==> src/rtl/io_bus_master.sv <==
`default_nettype none
// ============================================================================
//  Module   : io_bus_master
//  Purpose  : CPU-side initiator for the expansion-card I/O bus. Accepts one
//             read/write request at a time, sequences select/address/strobes
//             and the shared data bus, and returns one response per request.
//  Options  : IO_MASTER_WAIT_EN - adds i_ioWait strobe extension (MAX_WAIT)
//  Revision : 1.0 - initial release
// ============================================================================
module io_bus_master #(
  parameter int SETUP_CYCLES  = 1,
  parameter int STROBE_CYCLES = 2,
  parameter int MAX_WAIT      = 8
) (
`ifdef IO_MASTER_WAIT_EN
  input  logic       i_ioWait,
`endif
  input  logic       i_clk,
  input  logic       i_reset,
  input  logic       i_reqValid,
  output logic       o_reqReady,
  input  logic       i_reqWrite,
  input  logic [7:0] i_reqAddr,
  input  logic [7:0] i_reqData,
  output logic       o_rspValid,
  output logic [7:0] o_rspData,
  output logic       o_rspTimeout,
  output logic       o_ioSelect,
  output logic [7:0] o_ioAddress,
  output logic       o_ioNOE,
  output logic       o_ioNWE,
  output logic [7:0] o_bus,
  output logic       o_busDrive,
  input  logic [7:0] i_bus,
  input  logic       i_busNOE
);

  typedef enum logic [2:0] {
    S_IDLE   = 3'd0,
    S_SETUP  = 3'd1,
    S_STROBE = 3'd2,
    S_HOLD   = 3'd3,
    S_RESP   = 3'd4
  } state_t;

  // Counter reload values: the counter counts down to zero inside a state.
  localparam logic [3:0] C_SETUP_LOAD  = 4'(SETUP_CYCLES - 1);
  localparam logic [3:0] C_STROBE_LOAD = 4'(STROBE_CYCLES - 1);

  state_t     state_q;
  logic [3:0] cnt_q;
  logic       write_q;
  logic [7:0] cap_q;        // captured read data (or 0x00 for writes)
  logic       flag_q;       // captured timeout flag
  logic       waitExtend_d; // extend the strobe by one more cycle
  logic       waitOverrun_d;// card still waiting after the extension budget

`ifdef IO_MASTER_WAIT_EN
  logic [7:0] waitCnt_q;

  assign waitExtend_d  = i_ioWait && (waitCnt_q < 8'(MAX_WAIT));
  assign waitOverrun_d = i_ioWait && !waitExtend_d;

  // Count granted strobe extensions; cleared outside the strobe phase.
  always_ff @(posedge i_clk) begin
    if (i_reset || (state_q != S_STROBE)) begin
      waitCnt_q <= 8'd0;
    end else if ((cnt_q == 4'd0) && waitExtend_d && (waitCnt_q != 8'hFF)) begin
      waitCnt_q <= waitCnt_q + 8'd1;
    end
  end
`else
  assign waitExtend_d  = 1'b0;
  assign waitOverrun_d = 1'b0;
`endif

  // Ready is a pure decode of the registered state.
  assign o_reqReady = (state_q == S_IDLE);

  // Transaction sequencer; every bus/response output is registered here.
  always_ff @(posedge i_clk) begin
    if (i_reset) begin
      state_q      <= S_IDLE;
      cnt_q        <= 4'd0;
      write_q      <= 1'b0;
      cap_q        <= 8'h00;
      flag_q       <= 1'b0;
      o_ioSelect   <= 1'b0;
      o_ioAddress  <= 8'h00;
      o_ioNOE      <= 1'b1;
      o_ioNWE      <= 1'b1;
      o_bus        <= 8'h00;
      o_busDrive   <= 1'b0;
      o_rspValid   <= 1'b0;
      o_rspData    <= 8'h00;
      o_rspTimeout <= 1'b0;
    end else begin
      o_rspValid <= 1'b0;
      case (state_q)
        S_IDLE: begin
          if (i_reqValid) begin
            state_q     <= S_SETUP;
            cnt_q       <= C_SETUP_LOAD;
            write_q     <= i_reqWrite;
            o_ioSelect  <= 1'b1;
            o_ioAddress <= i_reqAddr;
            o_busDrive  <= i_reqWrite;
            o_bus       <= i_reqWrite ? i_reqData : 8'h00;
          end
        end
        S_SETUP: begin
          if (cnt_q == 4'd0) begin
            state_q <= S_STROBE;
            cnt_q   <= C_STROBE_LOAD;
            o_ioNWE <= !write_q;
            o_ioNOE <= write_q;
          end else begin
            cnt_q <= cnt_q - 4'd1;
          end
        end
        S_STROBE: begin
          if (cnt_q != 4'd0) begin
            cnt_q <= cnt_q - 4'd1;
          end else if (!waitExtend_d) begin
            // True last strobe cycle: release strobes and capture the result.
            state_q <= S_HOLD;
            o_ioNOE <= 1'b1;
            o_ioNWE <= 1'b1;
            if (waitOverrun_d) begin
              cap_q  <= write_q ? 8'h00 : 8'hFF;
              flag_q <= 1'b1;
            end else if (write_q) begin
              cap_q  <= 8'h00;
              flag_q <= 1'b0;
            end else if (!i_busNOE) begin
              cap_q  <= i_bus;
              flag_q <= 1'b0;
            end else begin
              cap_q  <= 8'hFF;
              flag_q <= 1'b1;
            end
          end
        end
        S_HOLD: begin
          state_q      <= S_RESP;
          o_ioSelect   <= 1'b0;
          o_ioAddress  <= 8'h00;
          o_busDrive   <= 1'b0;
          o_bus        <= 8'h00;
          o_rspValid   <= 1'b1;
          o_rspData    <= cap_q;
          o_rspTimeout <= flag_q;
        end
        S_RESP: begin
          state_q      <= S_IDLE;
          o_rspData    <= 8'h00;
          o_rspTimeout <= 1'b0;
        end
        default: begin
          state_q <= S_IDLE;
        end
      endcase
    end
  end

endmodule
`default_nettype wire

==> config.mk <==
export PLATFORM = asap7
export DESIGN_NAME = io_bus_master
export DESIGN_NICKNAME = d
export VERILOG_FILES = /design/src/rtl/io_bus_master.sv
export SDC_FILE = /design/constraint.sdc
export NUM_CORES = 1
export LEC_CHECK = 0
export ABC_CLOCK_PERIOD_IN_PS = 990
export BUFFER_PORTS_ARGS = -buffer_cell BUFx3_ASAP7_75t_R
export CAP_MARGIN = 10
export CORE_MARGIN = 1.5
export CORE_UTILIZATION = 45
export CORNER = WC
export CTS_BUF_LIST = BUFx4_ASAP7_75t_R BUFx8_ASAP7_75t_R
export DETAILED_ROUTE_END_ITERATION = 16
export PLACE_DENSITY_LB_ADDON = 0.12
export SYNTH_ARGS = -nofsm -noshare
export SYNTH_HDL_FRONTEND = slang
export SYNTH_SLANG_ARGS = --single-unit
==> constraint.sdc <==
# times in ps, capacitances in fF
create_clock -name i_clk -period 990 [get_ports i_clk]
set_input_delay 198 -clock i_clk [delete_from_list [all_inputs] [get_ports i_clk]]
set_output_delay 198 -clock i_clk [all_outputs]
set_load 5 [all_outputs]
### Word level (Yosys, flattened, before mapping)

Index checks and enable logic that the tools add are counted.

| operators by class | value |
|---|---|
| add/subtract/negate cells | 1 |
| equality and inequality tests | 8 |
| mux-type cells | 29 |
| bitwise logic cells | 1 |
| reduce and logical (&&, ||, !) cells | 14 |

Operator list:

| cell | count |
|---|---|
| case mux 8 bit (2 select lines) | 3 |
| 2-to-1 mux 8 bit | 5 |
| 2-to-1 mux 4 bit | 3 |
| case mux 3 bit (4 select lines) | 1 |
| case mux 4 bit (3 select lines) | 1 |
| case mux 1 bit (2 select lines) | 5 |
| 2-to-1 mux 3 bit | 3 |
| AND reduction 3 bit | 3 |
| 2-to-1 mux 1 bit | 8 |
| != test 2 bit (second input constant) | 4 |
| equality test 3 x 2 -> 1 bit (second input constant) | 2 |
| AND reduction 2 bit | 3 |
| nonzero test 2 bit | 3 |
| zero test 4 bit | 1 |
| nonzero test 4 bit | 1 |
| subtractor 4 x 1 -> 4 bit (second input constant) | 1 |
| equality test 3 x 1 -> 1 bit (second input constant) | 1 |
| equality test 3 bit (second input constant) | 1 |
| zero test 3 bit | 1 |
| nonzero test 3 bit | 1 |
| zero test 1 bit | 1 |
| inverter 1 bit | 1 |

| storage, ports and cells | value |
|---|---|
| flip-flop bits (word level) | 47 |
| logic and storage cells | 67 |

### Longest topological paths before layout

Gate-level depths: netlist of the first run.

| logic depth | value |
|---|---|
| depth in word-level cells | 3 |
| gate-level depth with buffers | 7 |
| depth with buffers taken out | 4 |

### Least setup slack after synthesis of the first run

No wires, ideal clock.

| path | value |
|---|---|
| kind | input-to-reg |
| start point | in i_reset |
| end point | reg cnt_q[0] |
| arrival | 401.6 ps |
| required time | 961.7 ps |
| setup slack | 560.1 ps |
| stages on the path | 5 |
| path through | BUFx2 > INVx1 > BUFx2 > BUFx2 > OA21x2 |

RTL lines:

| item | line | RTL |
|---|---|---|
| start, declared | 19 | `input logic i_reset,` |
| end signal, assigned | 118 | `cnt_q <= cnt_q - 4'd1;` |
| end signal, assigned | 123 | `cnt_q <= cnt_q - 4'd1;` |
| end, declared | 51 | `logic [3:0] cnt_q;` |

No word-level cell between the ends.

### Final worst setup path of the first run

| path | value |
|---|---|
| start point | reg state_q[2] |
| end point | out o_reqReady |

| between the ends | value |
|---|---|
| cells in the longest elaborated chain, start to end | 1 |

RTL lines:

| item | line | RTL |
|---|---|---|
| start, declared | 50 | `state_t state_q;` |
| start signal, assigned | 83 | `state_q <= S_IDLE;` |
| start signal, assigned | 102 | `state_q <= S_SETUP;` |
| start signal, assigned | 113 | `state_q <= S_STROBE;` |
| zero test 3 bit | 78 | `assign o_reqReady = (state_q == S_IDLE);` |
| end, declared | 21 | `output logic o_reqReady,` |

Every way passes these cells.

==> results.toml, run 1 <==
[outcome]
status = "finished clean"

[floorplan]
rows = 30
core-area_um2 = 68.2
start_util_pct = 47.2
dieArea_um2 = 131
die_x_um = 11.5
io_pins = 60
dieHeight_um = 11.5

[sta]
period_minus_slack_ps = 543
tightestPinTransition_ps = 159
maxSlewViolCount = 0
skew_ps = 5.88
grt_setup_unrepaired = "no"
slew_headroom_pct = 50.2
period_share_pct = 54.8
finalSetupViolations = 0
final.setup.tns_ps = 0
fmax_mhz = 1840
final_hold_viol_count = 0

[yosys]
yosysUniqueCellTypes = 29
synth_fp_nets = 279
postSynthAreaPerCell_um2 = 0.129
synth-xor-area-share_pct = 0.498
synth_compound_area_share_pct = 22.4
synthAdderAreaFrac_pct = 0
synthTopCellsByArea = "DFFHQNx1 (43%), OAI22x1 (8.1%), OA21x2 (6.3%)"
yosysWarnings = 1
yosysSeqAreaShare_pct = 42.5
syn_inst = 250
ys_ff_latch = 47
synth_simple_gate_area_share_pct = 21.2
yosys.area.top_type = "DFFHQNx1"
syn_area_um2 = 32.2
synth_comb_area_leader = "compound AO/OA/AOI/OAI gates"
netlist.area_leader.share_pct = 42.5

[power_and_ir_drop]
leakagePower_uw = 0.509
combPwrFrac_pct = 41.7
p_sw_share_pct = 36.0
max-vdd-ir-drop_mv = 1.04
fin_total_pwr_uw = 159
pwr-share-seq_pct = 42.3
p_clk_share_pct = 16.0
p_sw_uw = 57.2
internal-power_uw = 101
p_per_area_nw_per_um2 = 4200

[clock_network]
clk_latency_ps = 84
cts_hold_buf = 0
cts_resized = 0
cts-root-buf = "BUFx4"
cts_made_buffers = 5
cts.path.max_buffers = 2
cts_tree = "built"
cts.sinks = 47
clkSlewWorstSetupHoldPaths_ps = 43
cts_setup_buffers = 0
cts_max_level = 2

[layout]
final_cell_mix = "BUFx3 (59), DFFHQNx1 (47), INVx1 (46), AND2x2 (23), OA21x2 (20)"
seqCellArea_um2 = 13.7
fillers = 391
stdcell_count = 353
final_common_cell = "BUFx3"
drive_above_1_share_pct = 44.0
nets = 321
area_growth_pct = 17.3
diodes = 0
utilization_pct = 55.4
multiInputGateArea_um2 = 14.2
fin_area_um2 = 37.8

[min_path]
min-delay-start = "cap_q[5]$_SDFFE_PP0P_"
hp-class = "flop to flop"

[detailed_routing]
viasPerCell = 6.07
via_count = 2141
wl_um = 572
ant_nets = 0
wl_m2_um = 237
wl_m3_um = 246
wl_m4_um = 50
drc_errors = 0
drt_iter0_drc = 59
routedWlPerCell_um = 1.62
dr.pass1.iters = 3

[critical_path]
critPathBufInv = 1
rrSetupSlack_ps = 530
worstSetupPathType = "flop to output pin"
worst_setup_path_end_kind = "output pin"
cp_data_required_time_ps = 792
critical_path.max_stage_delay_ps = 148
crit_family = "flip-flops"
critPathSlowestCell = "DFFHQNx1"
crit_path_start = "state_q[2]$_SDFFE_PP0P_"
crit_chain = "AND3x1 > BUFx3"
crit_path_start_kind = "flop"
cp_max_fo = 13
arrival_ps = 345
r2r_start = "state_q[2]$_SDFFE_PP0P_"

[job]
maxCapViolCount = 0

[placement]
gp_congestion = 0.524
dp_hpwl_um = 427
numPortBuffers = 59
placed_cells = 345
placed_area_um2 = 36.9

[grt]
grt_pass1_wl_um = 929
grt_max_degree = 21
grt_pass1_vias = 2018
grt_util_all_layers_pct = 5.30
grt-ovfl-total = 0
-- stage by stage --
step	setup WS (ps)	hold WS, ps
final	447	74.5
after global routing	433	78.6
after CTS	446	75.3
after detailed placement	465	77.6
after global placement	470	77.6
after floorplan	560	74.6
-- final cells by class --
type / instances / area share, %
clock buffer: 6 / 1.81
tap: 60 / 4.63
multi-input combinational: 132 / 37.6
clock inverter: 2 / 0.502
sequential: 47 / 36.3
inverter: 46 / 5.32
timing repair buffer: 60 / 13.9
-- final timing paths --
| path | end | depth (start not counted) |
|---|---|---|
| setup reg to reg | o_busDrive$_SDFFE_PP0P_ | 4 |
| setup / recovery | o_reqReady | 2 |
| hold reg to reg | o_rspData[5]$_SDFFE_PP0P_ | 1 |
| hold / removal | o_rspData[5]$_SDFFE_PP0P_ | 1 |
-- registers in the layout, indices dropped and copies added, names as in the netlist --
signal	count
cap_q	8
o_ioNWE	1
o_bus	8
o_ioSelect	1
o_busDrive	1
o_rspTimeout	1
o_rspData	8
o_ioAddress	8
o_rspValid	1
flag_q	1
o_ioNOE	1
write_q	1
state_q	3
cnt_q	4
-- power by group through the flow --
stage	clock (µW)	sequential [µW]	combinational, µW
floorplan	0	66.2	65.5
global placement	0	69.5	66.3
detailed placement	0	69.2	66.3
CTS	25.8	67.2	66.6
global route	27.1	67.8	69.5
finish	25.4	67.3	66.2
-- synth_stat cells --
master    count
AO22x1        1
OR2x2         3
AOI211x1      1
AND4x2        1
DFFHQNx1     47
NAND2x1      14
AND4x1        2
BUFx6f        4
AO221x1       1
OA21x2       20
NAND3x1       1
NAND3x2       1
AND5x1        2
BUFx2         9
AO21x1        8
OR3x1         3
NAND2x2       1
OA211x2      11
INVx1        46
AND3x1       10
OR4x1         1
BUFx3        12
OR5x1         1
NOR3x1        3
OAI22x1      18
AND2x2       23
NOR2x1        4
AOI21x1       1
XOR2x2        1
-- per-layer routing --
| metal | share of wire, % | global-route usage [%] |
|---|---|---|
| M5 | 6.8 | 2.87 |
| M3 | 43 | 9.28 |
| M6 | 0 | 0 |
| M2 | 41 | 11.7 |
| M4 | 8.7 | 2.42 |
| M7 | 0 | 0 |
-- cells by family after synthesis --
kind of cell    Yosys count
compound gates           61
flops                    47
simple gates             70
buf+inv                  71
xor+xnor                  1
Power figures use the tool's default switching activity.
==> inputs of run 2 (changes only) <==
--- a/config.mk
+++ b/config.mk
@@ -5,7 +5,7 @@
 export SDC_FILE = /design/constraint.sdc
 export NUM_CORES = 1
 export LEC_CHECK = 0
-export ABC_CLOCK_PERIOD_IN_PS = 990
+export ABC_CLOCK_PERIOD_IN_PS = 546
 export BUFFER_PORTS_ARGS = -buffer_cell BUFx3_ASAP7_75t_R
 export CAP_MARGIN = 10
 export CORE_MARGIN = 1.5
==> constraint.sdc (replaced) <==
# times in ps, capacitances in fF
create_clock -name i_clk -period 546 [get_ports i_clk]
set_input_delay 109.2 -clock i_clk [delete_from_list [all_inputs] [get_ports i_clk]]
set_output_delay 109.2 -clock i_clk [all_outputs]
set_load 5 [all_outputs]
==> run 2 against run 1 <==
Compared with the run above: combinational power rose by 81%; register-to-register slack got worse by 410 ps; via count fell by 1.2%; non-clock buffer count rose by 1; sequential cell count did not move; clock power rose by 54%; worst hold slack got worse by 20 ps; core utilization fell by 0.17 points; critical path depth did not move; total power rose by 77%; first-iteration DRC count fell by 14%; critical path type unchanged; largest cell class unchanged.
==> results.toml, run 2 (synthesized netlist as in run 1, its figures left out) <==
[grt]
grt_pass1_vias = 1986
grt_util_all_layers_pct = 5.37
grt_pass1_wl_um = 939
grt-ovfl-total = 0
grt_max_degree = 20

[floorplan]
die_x_um = 11.5
dieArea_um2 = 131
start_util_pct = 47.2
rows = 30
core-area_um2 = 68.2
dieHeight_um = 11.5
io_pins = 60

[job]
maxCapViolCount = 0

[layout]
final_cell_mix = "BUFx3 (60), DFFHQNx1 (47), INVx1 (46), AND2x2 (23), OA21x2 (20)"
diodes = 0
fillers = 371
area_growth_pct = 16.9
drive_above_1_share_pct = 44.0
final_common_cell = "BUFx3"
nets = 322
stdcell_count = 353

[placement]
numPortBuffers = 59
placed_cells = 346
gp_congestion = 0.524
dp_hpwl_um = 432

[sta]
period_minus_slack_ps = 450
tightestPinTransition_ps = 153
period_share_pct = 82.4
skew_ps = 4.92
fmax_mhz = 2220
final.setup.tns_ps = 0
finalSetupViolations = 0
maxSlewViolCount = 0
final_hold_viol_count = 0
grt_setup_unrepaired = "no"
slew_headroom_pct = 52.1

[clock_network]
cts.sinks = 47
clkSlewWorstSetupHoldPaths_ps = 38
cts_resized = 0
cts_setup_buffers = 0
cts_hold_buf = 0
clk_latency_ps = 82
cts-root-buf = "BUFx4"
cts_tree = "built"
cts.path.max_buffers = 2
cts_max_level = 2
cts_made_buffers = 5

[detailed_routing]
routedWlPerCell_um = 1.63
ant_nets = 0
drc_errors = 0
via_count = 2115
viasPerCell = 5.99
dr.pass1.iters = 2
wl_um = 575
drt_iter0_drc = 51

[critical_path]
cp_data_required_time_ps = 437
worst_setup_path_end_kind = "output pin"
worstSetupPathType = "flop to output pin"
arrival_ps = 341
crit_path_start_kind = "flop"
cp_max_fo = 13

[outcome]
status = "finished clean"

[power_and_ir_drop]
max-vdd-ir-drop_mv = 1.83
p_per_area_nw_per_um2 = 7470
leakagePower_uw = 0.506

[min_path]
hp-class = "primary input to flop"
[run 2: changes by cell type in the layout (fill, tap and decap cells not counted)]
cell,change
BUFx8,-1
INVx3,-1
INVx5,+1
INVx6,-1
BUFx3,+1
INVx2,+1
[run 2: stage by stage]
step,hold WS [ps],util (%),area (µm²),total power (µW),setup WS (ps)
6_report,54.1,55.2,37.7,281,96.0
5_1_grt,52.7,55.2,37.7,291,81.6
4_1_cts,52.8,55.2,37.7,283,93.2
3_5_place_dp,78.3,54.2,37.0,246,128
3_3_place_gp,78.2,54.2,37.0,246,134
2_1_floorplan,74.6,-,32.2,238,182
[run 2: layout make-up]
class	instances	area (µm²)	share of cell area [%]
Sequential cell	47	13.7	36.4
Clock inverter	2	0.160	0.426
Clock buffer	5	0.510	1.35
Multi-Input combinational cell	132	14.2	37.7
Tap cell	60	1.75	4.64
Inverter	46	2.01	5.34
Timing Repair Buffer	61	5.32	14.1
[run 2: final timing paths]
path	start	end	slack [ps]	cells past startpoint
worst max-delay path	state_q[2]$_SDFFE_PP0P_	o_reqReady	96	2
worst min-delay path	i_reset	cnt_q[3]$_SDFFE_PP0P_	54	2
worst max register to register	state_q[2]$_SDFFE_PP0P_	o_rspData[2]$_SDFFE_PP0P_	123	4
worst min register to register	flag_q$_SDFFE_PP0P_	o_rspTimeout$_SDFFE_PP0P_	77	1
[run 2: power by group]
group	switching (µW)	internal, µW	total [µW]
combinational	62.8	57.2	120
clock	24.8	14.4	39.2
sequential	14.5	107	122
[run 2: worst max-delay path, cell delays in order (launching register included)]
cell and delay, ps:
DFFHQNx1 144, AND3x1 71, BUFx3 42
[run 2: metal layers]
metal	wire length [µm]	global-route usage (%)
M7	0	0
M6	0	0
M5	31	2.13
M4	44	2.42
M3	252	9.64
M2	247	12.2
